File: config.mk
export PLATFORM = ihp-sg13g2
export DESIGN_NAME = match_sched
export DESIGN_NICKNAME = d
export VERILOG_FILES = /design/src/rtl/match_sched.sv
export SDC_FILE = /design/constraint.sdc
export NUM_CORES = 1
export LEC_CHECK = 0
export ABC_AREA = 1
export BUFFER_PORTS_ARGS = -buffer_cell sg13g2_buf_2
export CAP_MARGIN = 20
export CORE_MARGIN = 24
export CORE_UTILIZATION = 40
export CTS_CLUSTER_SIZE = 6
export DETAILED_ROUTE_END_ITERATION = 6
export PLACE_DENSITY = 0.69
export SYNTH_ARGS = -nofsm -noshare
export SYNTH_HDL_FRONTEND = slang
export SYNTH_SLANG_ARGS = --single-unit
File: constraint.sdc
create_clock -name clk -period 2.1 [get_ports clk]
set_input_delay 0.105 -clock clk [delete_from_list [all_inputs] [get_ports clk]]
set_output_delay 0.105 -clock clk [all_outputs]
set_load 0.05 [all_outputs]
File: src/rtl/match_sched.sv
// Pair sequencer for star-ID matching: walks every (obs, nav) vector pair, issues
// vector RAM reads under credit flow control and presents a tag aligned with read data.
module match_sched #(
  parameter int OBS_VEC_NUM    = 49,
  parameter int NAV_VEC_NUM    = 539,
  parameter int NAV_ADDR_WIDTH = $clog2(NAV_VEC_NUM),
  parameter int OBS_ADDR_WIDTH = $clog2(OBS_VEC_NUM),
  parameter int RD_LAT         = 2,
  parameter int CREDITS        = 8
) (
  input  logic                      clk,
  input  logic                      rst_n,
  input  logic                      start,
  input  logic                      abort,
  input  logic [OBS_ADDR_WIDTH:0]   obs_cnt,
  output logic                      busy,
  output logic                      done,
  output logic                      aborted,
  output logic                      rd_en,
  output logic [NAV_ADDR_WIDTH-1:0] rd_nav_addr,
  output logic [OBS_ADDR_WIDTH-1:0] rd_obs_addr,
  output logic                      tag_valid,
  output logic [NAV_ADDR_WIDTH-1:0] tag_nav_addr,
  output logic [OBS_ADDR_WIDTH-1:0] tag_obs_addr,
  output logic                      tag_first,
  output logic                      tag_last,
  input  logic                      credit_ret
);

  localparam logic [1:0] ST_IDLE  = 2'd0;
  localparam logic [1:0] ST_RUN   = 2'd1;
  localparam logic [1:0] ST_DRAIN = 2'd2;
  localparam logic [1:0] ST_DONE  = 2'd3;

  localparam int CW         = $clog2(CREDITS + 1);
  localparam int TW         = NAV_ADDR_WIDTH + OBS_ADDR_WIDTH + 2;
  localparam int NAV_LAST_I = NAV_VEC_NUM - 1;
  localparam logic [NAV_ADDR_WIDTH-1:0] NAV_LAST  = NAV_LAST_I[NAV_ADDR_WIDTH-1:0];
  localparam logic [OBS_ADDR_WIDTH:0]   OBS_MAX   = OBS_VEC_NUM[OBS_ADDR_WIDTH:0];
  localparam logic [CW-1:0]             CRED_FULL = CREDITS[CW-1:0];

  logic [1:0]                state_q, state_d;
  logic [CW-1:0]             credit_q, credit_d;
  logic [NAV_ADDR_WIDTH-1:0] nav_q, nav_d;
  logic [OBS_ADDR_WIDTH-1:0] obs_q, obs_d;
  logic [OBS_ADDR_WIDTH:0]   cnt_q, cnt_d;
  logic [OBS_ADDR_WIDTH:0]   cnt_clamped;
  logic                      aborted_q;
  logic [RD_LAT-1:0]         vld_q;
  logic [TW-1:0]             tag_q [RD_LAT];

  logic abort_act;
  logic is_last;
  logic cr_accept;
  logic drain_empty;

  assign abort_act   = abort && (state_q != ST_IDLE);
  assign cnt_clamped = (obs_cnt > OBS_MAX) ? OBS_MAX : obs_cnt;
  assign is_last     = (nav_q == NAV_LAST) && ({1'b0, obs_q} == (cnt_q - 1'b1));

  // A pair is never issued in the abort cycle: it would only be squashed.
  assign rd_en       = (state_q == ST_RUN) && (credit_q != '0) && !abort;
  assign rd_nav_addr = nav_q;
  assign rd_obs_addr = obs_q;

  assign busy    = (state_q == ST_RUN) || (state_q == ST_DRAIN);
  assign done    = (state_q == ST_DONE) && !abort;
  assign aborted = aborted_q;

  // Leave DRAIN once only the output stage can still hold a pair.
  generate
    if (RD_LAT > 1) begin : g_drain_multi
      assign drain_empty = ~|vld_q[RD_LAT-2:0];
    end else begin : g_drain_single
      assign drain_empty = 1'b1;
    end
  endgenerate

  always_comb begin
    state_d = state_q;
    nav_d   = nav_q;
    obs_d   = obs_q;
    cnt_d   = cnt_q;
    case (state_q)
      ST_IDLE: begin
        if (start) begin
          cnt_d   = cnt_clamped;
          nav_d   = '0;
          obs_d   = '0;
          state_d = (cnt_clamped == '0) ? ST_DONE : ST_RUN;
        end
      end
      ST_RUN: begin
        if (rd_en) begin
          if (is_last) begin
            nav_d   = '0;
            obs_d   = '0;
            state_d = ST_DRAIN;
          end else if (nav_q == NAV_LAST) begin
            nav_d = '0;
            obs_d = obs_q + 1'b1;
          end else begin
            nav_d = nav_q + 1'b1;
          end
        end
      end
      ST_DRAIN: begin
        if (drain_empty) state_d = ST_DONE;
      end
      default: state_d = ST_IDLE;
    endcase
    if (abort_act) begin
      state_d = ST_IDLE;
      nav_d   = '0;
      obs_d   = '0;
    end
  end

  assign cr_accept = credit_ret && ((credit_q != CRED_FULL) || rd_en);

  always_comb begin
    credit_d = credit_q;
    if (rd_en && !cr_accept) begin
      credit_d = credit_q - 1'b1;
    end else if (!rd_en && cr_accept) begin
      credit_d = credit_q + 1'b1;
    end
  end

  always_ff @(posedge clk) begin
    if (!rst_n) begin
      state_q   <= ST_IDLE;
      credit_q  <= CRED_FULL;
      nav_q     <= '0;
      obs_q     <= '0;
      cnt_q     <= '0;
      aborted_q <= 1'b0;
    end else begin
      state_q   <= state_d;
      credit_q  <= credit_d;
      nav_q     <= nav_d;
      obs_q     <= obs_d;
      cnt_q     <= cnt_d;
      aborted_q <= abort_act;
    end
  end

  // Tag pipe mirrors the RAM read latency; abort clears every in-flight valid.
  always_ff @(posedge clk) begin
    if (!rst_n) begin
      vld_q <= '0;
      for (int i = 0; i < RD_LAT; i++) begin
        tag_q[i] <= '0;
      end
    end else begin
      vld_q[0] <= rd_en && !abort_act;
      tag_q[0] <= {nav_q, obs_q, (nav_q == '0), is_last};
      for (int i = 1; i < RD_LAT; i++) begin
        vld_q[i] <= vld_q[i-1] && !abort_act;
        tag_q[i] <= tag_q[i-1];
      end
    end
  end

  assign tag_valid = vld_q[RD_LAT-1];
  assign {tag_nav_addr, tag_obs_addr, tag_first, tag_last} = tag_q[RD_LAT-1];

endmodule

After elaboration in Yosys (flattened, before gate mapping)
Memory sizes are Yosys's and may differ from the RTL's. Index checks and enable logic that the tools add are counted. Widths: inputs -> output; s select.

Add/subtract/negate cells: 5. $lt $le $gt $ge: 1. Eq/ne operators: 11. Multiplexer cells: 23. Bitwise logic cells: 3. Reductions and logical operators: 28.

Operators with widths (count): $mux 10 (4); $mux 18 (2); $mux 6 (4); $pmux 10 s2 (1); $pmux 6 s2 (1); $add 10x1->10 const B (1); $eq 10x10->1 const B (1); $logic_and 1x1->1 (10); $logic_not 10->1 (1); $mux 2 (5); $mux 4 (2); $ne 2x2->1 const B (4); $reduce_and 4->1 (2); $eq 6x7->1 (1); $gt 7x6->1 const B (1); $logic_not 7->1 (1); $mux 7 (1); $sub 7x1->7 const B (1); $add 6x1->6 const B (1); $pmux 2 s3 (1); $reduce_bool 2->1 (3); $add 4x1->4 const B (1); $eq 2x2->1 const B (2); $logic_not 1->1 (4); other kinds (13) (16).

Flip-flop bits (word level): 32. RAM bits: 36. Input bits: 12. Output and inout bits: 39. Memories kept: 1.

Memories: tag_q (depth 2, bits a word 18, read ports 2, clocked after Yosys merged registers in 0, write ports 2, line 50) `logic [TW-1:0] tag_q [RD_LAT];`.

Logic depth before layout (Yosys ltp)
Word-level depth: 8. Gate-level depth with buffers: 12. Mapped depth without buffers: 12.

Worst setup path after synthesis
No wires, ideal clock.

Path type: flip-flop to flip-flop. Start point: register nav_q[0] (netlist: rd_nav_addr[0]). End point: register nav_q[9] (netlist: rd_nav_addr[9]). Setup time: 0.125 ns. Arrival: 1.176 ns. Slack: 0.799 ns. Stages on the path, launching flop included: 11. Buffers on the path: 0. Period minus slack after synthesis: 1.301 ns. Cells stage by stage: dfrbpq_1 nand2_1 nor2_1 nand3_1 nor2b_1 nand2_1 nor2_1 nand2_1 inv_1 nand3_1 a21oi_1.

Cells in the longest elaborated chain, start to end: 5. Elaborated cells on any way between the ends: 7.

Ends and longest elaborated chain: from (decl) (line 44) `logic [NAV_ADDR_WIDTH-1:0] nav_q, nav_d;`; from (signal assigned) (line 141) `nav_q <= nav_d;`; $add 10x1->10 / $eq 10x10->1 (equally long branches) (line 103, 59, 99); $mux 10 / $logic_and 1x1->1 (equally long branches) (line 99, 59); $mux 10 (*) (line 95) `if (is_last) begin`; $mux 10 (*) (line 94) `if (rd_en) begin`; $pmux 10 s2 (*) (line 84) `case (state_q)`.

Every way passes the cells marked *; elsewhere a longest branch is shown, timed or not. The select of a mux whose other input is x is not followed. A chain may end at the register's enable or synchronous reset.

Worst setup path in the final report
Start point: register state_q[0]. End point: register cnt_q[5].

Cells in the longest elaborated chain, start to end: 2.

Ends and longest elaborated chain: from (decl) (line 42) `logic [1:0] state_q, state_d;`; from (signal assigned) (line 139) `state_q <= state_d;`; $logic_not 2->1 (line 84); $reduce_and 2->1 (no source line); to (signal assigned) (line 143) `cnt_q <= cnt_d;`; to (decl) (line 46) `logic [OBS_ADDR_WIDTH:0] cnt_q, cnt_d;`.

No other way between the ends.

==> results.ini <==
[outcome]
run_status = finished, violations left
violations = fanout limit

[synthesis]
ys_seq_area_frac = 0.5748
ys_seq_elements = 67
netlist_instances = 376
yosys_warnings = 1
postSynthAreaPerCell_um2 = 15.19
syn-cell-area_um2 = 5710
synth_top_cell_by_area = dfrbpq_1
ys_types = 24
synth.top_cell.area_share = 0.5748
synthTopCellsByArea = dfrbpq_1, nand2_1, inv_1, nor2_1, buf_1

[routing]
ant_nets = 0
drt-total-wl_um = 8902
num_vias = 2417
wire_per_inst_um = 17.32
drt_iter0_markers = 126
dr.pass1.iters = 4
route.detailed.drc = 0
vias_per_cell = 4.702

[sta]
slew_headroom = 0.9085
finalMaxSlewViolations = 0
setup_tns_ns = 0
worst_pin_slew_ns = 0.2295
fanout_violations = 1
hold_viol = 0
finalSetupViolCount = 0
rsz0062_at_grt = false
period_share = 0.8026
fmax_mhz = 593.3
clock_skew_ns = 0.002637
min_period_ns = 1.685

[hold_path]
hold_path_class = in2reg

[worst_setup_path]
critPathRequiredTime_ns = 2.31
cp_max_fo = 8
slowest_delay_ns = 0.39
worstSetupPathType = reg2reg
path_common_cell = nand2_2
cp_data_arrival_time_ns = 1.90
path_cells = nand2_2 > nor2_2 > nand2_2 > nand2_2 > nand3_1 > nor2_2 > buf_1 > inv_1 > nor3_1 > dlygate4sd3_1 > nor2_1
worstSetupEndpointType = flip-flop
crit_slowest_cell = dlygate4sd3_1
cp-start-kind = flip-flop

[placement]
portBuffers = 50
gp_congestion = 0.5131
hpwlAfterDp_um = 7010

[global_routing]
grt-ovfl-total = 0
grt_pass1_vias = 2434
grt_pass1_wl_um = 14420
grt.total_usage = 0.04501
grt_max_degree = 17
antenna_found_initial = 0

[cells_and_area]
fillers = 793
fin_util = 0.5262
multi_input_area_um2 = 1871
layout.area.seq_um2 = 3282
diodes = 0
nets = 515
drive_gt1_frac = 0.1459
syn2layout_area_growth_pct = 24.40

[cts]
cts_tree = built
clk_path_buf_depth = 2
clock_latency_ns = 0.32
root_buffer = buf_4
ctsResizeCount = 0
htreeDepth = 4
cts.sinks = 67
cts_made_buffers = 17
clkTransAtPathRegs_ns = 0.03

[die]
tap_cells = 0
fp-row-count = 30
die_x_um = 167.5
core_area_um2 = 13500
die_area_um2 = 28050
start_util = 0.4230
die_height_um = 167.5
num_io_pins = 51

[pwr]
irDropWorstVdd_mv = 10.14
power_leakage_nw = 427.9
p_per_area_nw_per_um2 = 530.1

[job]
maxCapViolCount = 0

power breakdown:
part,total (W),internal [W],switching [W]
combinational,0.000802,0.000283,0.000519
sequential,0.00203,0.00194,0.0000872
clock,0.000938,0.000591,0.000347
worst max-delay path, delay by kind of cell, from the launching register on:
family | cells | cell delay, ns
buffers and inverters | 3 | 0.69
DFF | 1 | 0.25
and+or+nand+nor | 8 | 0.63
cells in the mapped netlist (all sizes together):
cell    instances
nand3          17
inv            68
nor2           38
and3            1
nand2          83
o21ai          15
nand2b          6
nand4           5
dfrbpq         67
a21oi          16
nor3           11
xor2            3
tiehi           1
nor2b           6
a221oi          1
nor4            1
nand3b          3
buf            23
and2            2
xnor2           9
layout by cell type (no fill, tap or decap), drive strengths merged:
master,count
nor2,38
a21oi,16
nand3b,3
nand2,83
buf,75
nand4,5
o21ai,15
and3,1
dlygate4sd3,7
inv,81
nor3,11
dfrbpq,67
a221oi,1
nand3,17
and2,2
xnor2,9
nand2b,6
nor2b,6
xor2,3
nor4,1
tiehi,67
cell families (layout without fill, tap and decap cells):
| family | count (synthesis) | in the layout | share of synthesized area |
|---|---|---|---|
| other | 1 | 67 | 0.001271 |
| buffers and inverters | 91 | 163 | 0.09628 |
| DFF | 67 | 67 | 0.5748 |
| AOI/OAI and AO/OA | 32 | 32 | 0.05180 |
| and+or+nand+nor | 173 | 173 | 0.2453 |
| xor gates and xnor gates | 12 | 12 | 0.03051 |
through the flow:
stage               hold slack, ns  cell area [um2]  instances  setup slack [ns]  total power, W
floorplan                   0.2082             6189        442            0.7988        0.002652
global placement            0.2448             6519        476            0.6093        0.002800
detailed placement          0.2439             6519        476            0.5083        0.002824
CTS                        0.01159             7096        513            0.1790        0.003781
global route              0.007716             7103        514            0.2586        0.003958
finish                     0.01300             7103        514            0.4146        0.003766
state kept, by name, summed over array words and instances (netlist names):
name,count
tag_q,36
rd_nav_addr,10
credit_q,4
aborted,1
rd_obs_addr,6
state_q,2
cnt_q,6
vld_q,2
layer usage:
layer	global-route usage	vias up	routed length [um]	part of all wire
Metal5	0	-	10	0.0011
Metal2	0.1093	985	4810	0.54
Metal1	-	1389	-	-
Metal4	0.0004754	2	209	0.023
Metal3	0.07402	41	3872	0.43
final timing paths:
kind                                    from           end  slack, ns  cells after the start
worst max-delay path              state_q[0]      cnt_q[5]       0.41                     11
worst max register to register    state_q[0]      cnt_q[5]       0.41                     11
worst min-delay path              obs_cnt[0]      cnt_q[0]       0.01                      3
worst min register to register  tag_q[0][11]  tag_q[0][29]       0.25                      2
what timing repair did:
action | CTS | global route
hold buffers | 7 | 0
hold endpoints to repair | 8 | 0
setup buffers | 0 | 1
endpoints found under the setup margin | 0 | 1
cell type report:
cell class / count / share of cell area
flip-flops and latches: 67 / 0.4621
multi-input cells: 217 / 0.2633
inverters: 68 / 0.05287
tie cells: 67 / 0.06845
clock inverters: 13 / 0.009962
clock buffers: 17 / 0.05517
repair buffers: 65 / 0.08812
No activity file was read; power rests on OpenSTA's default activity.
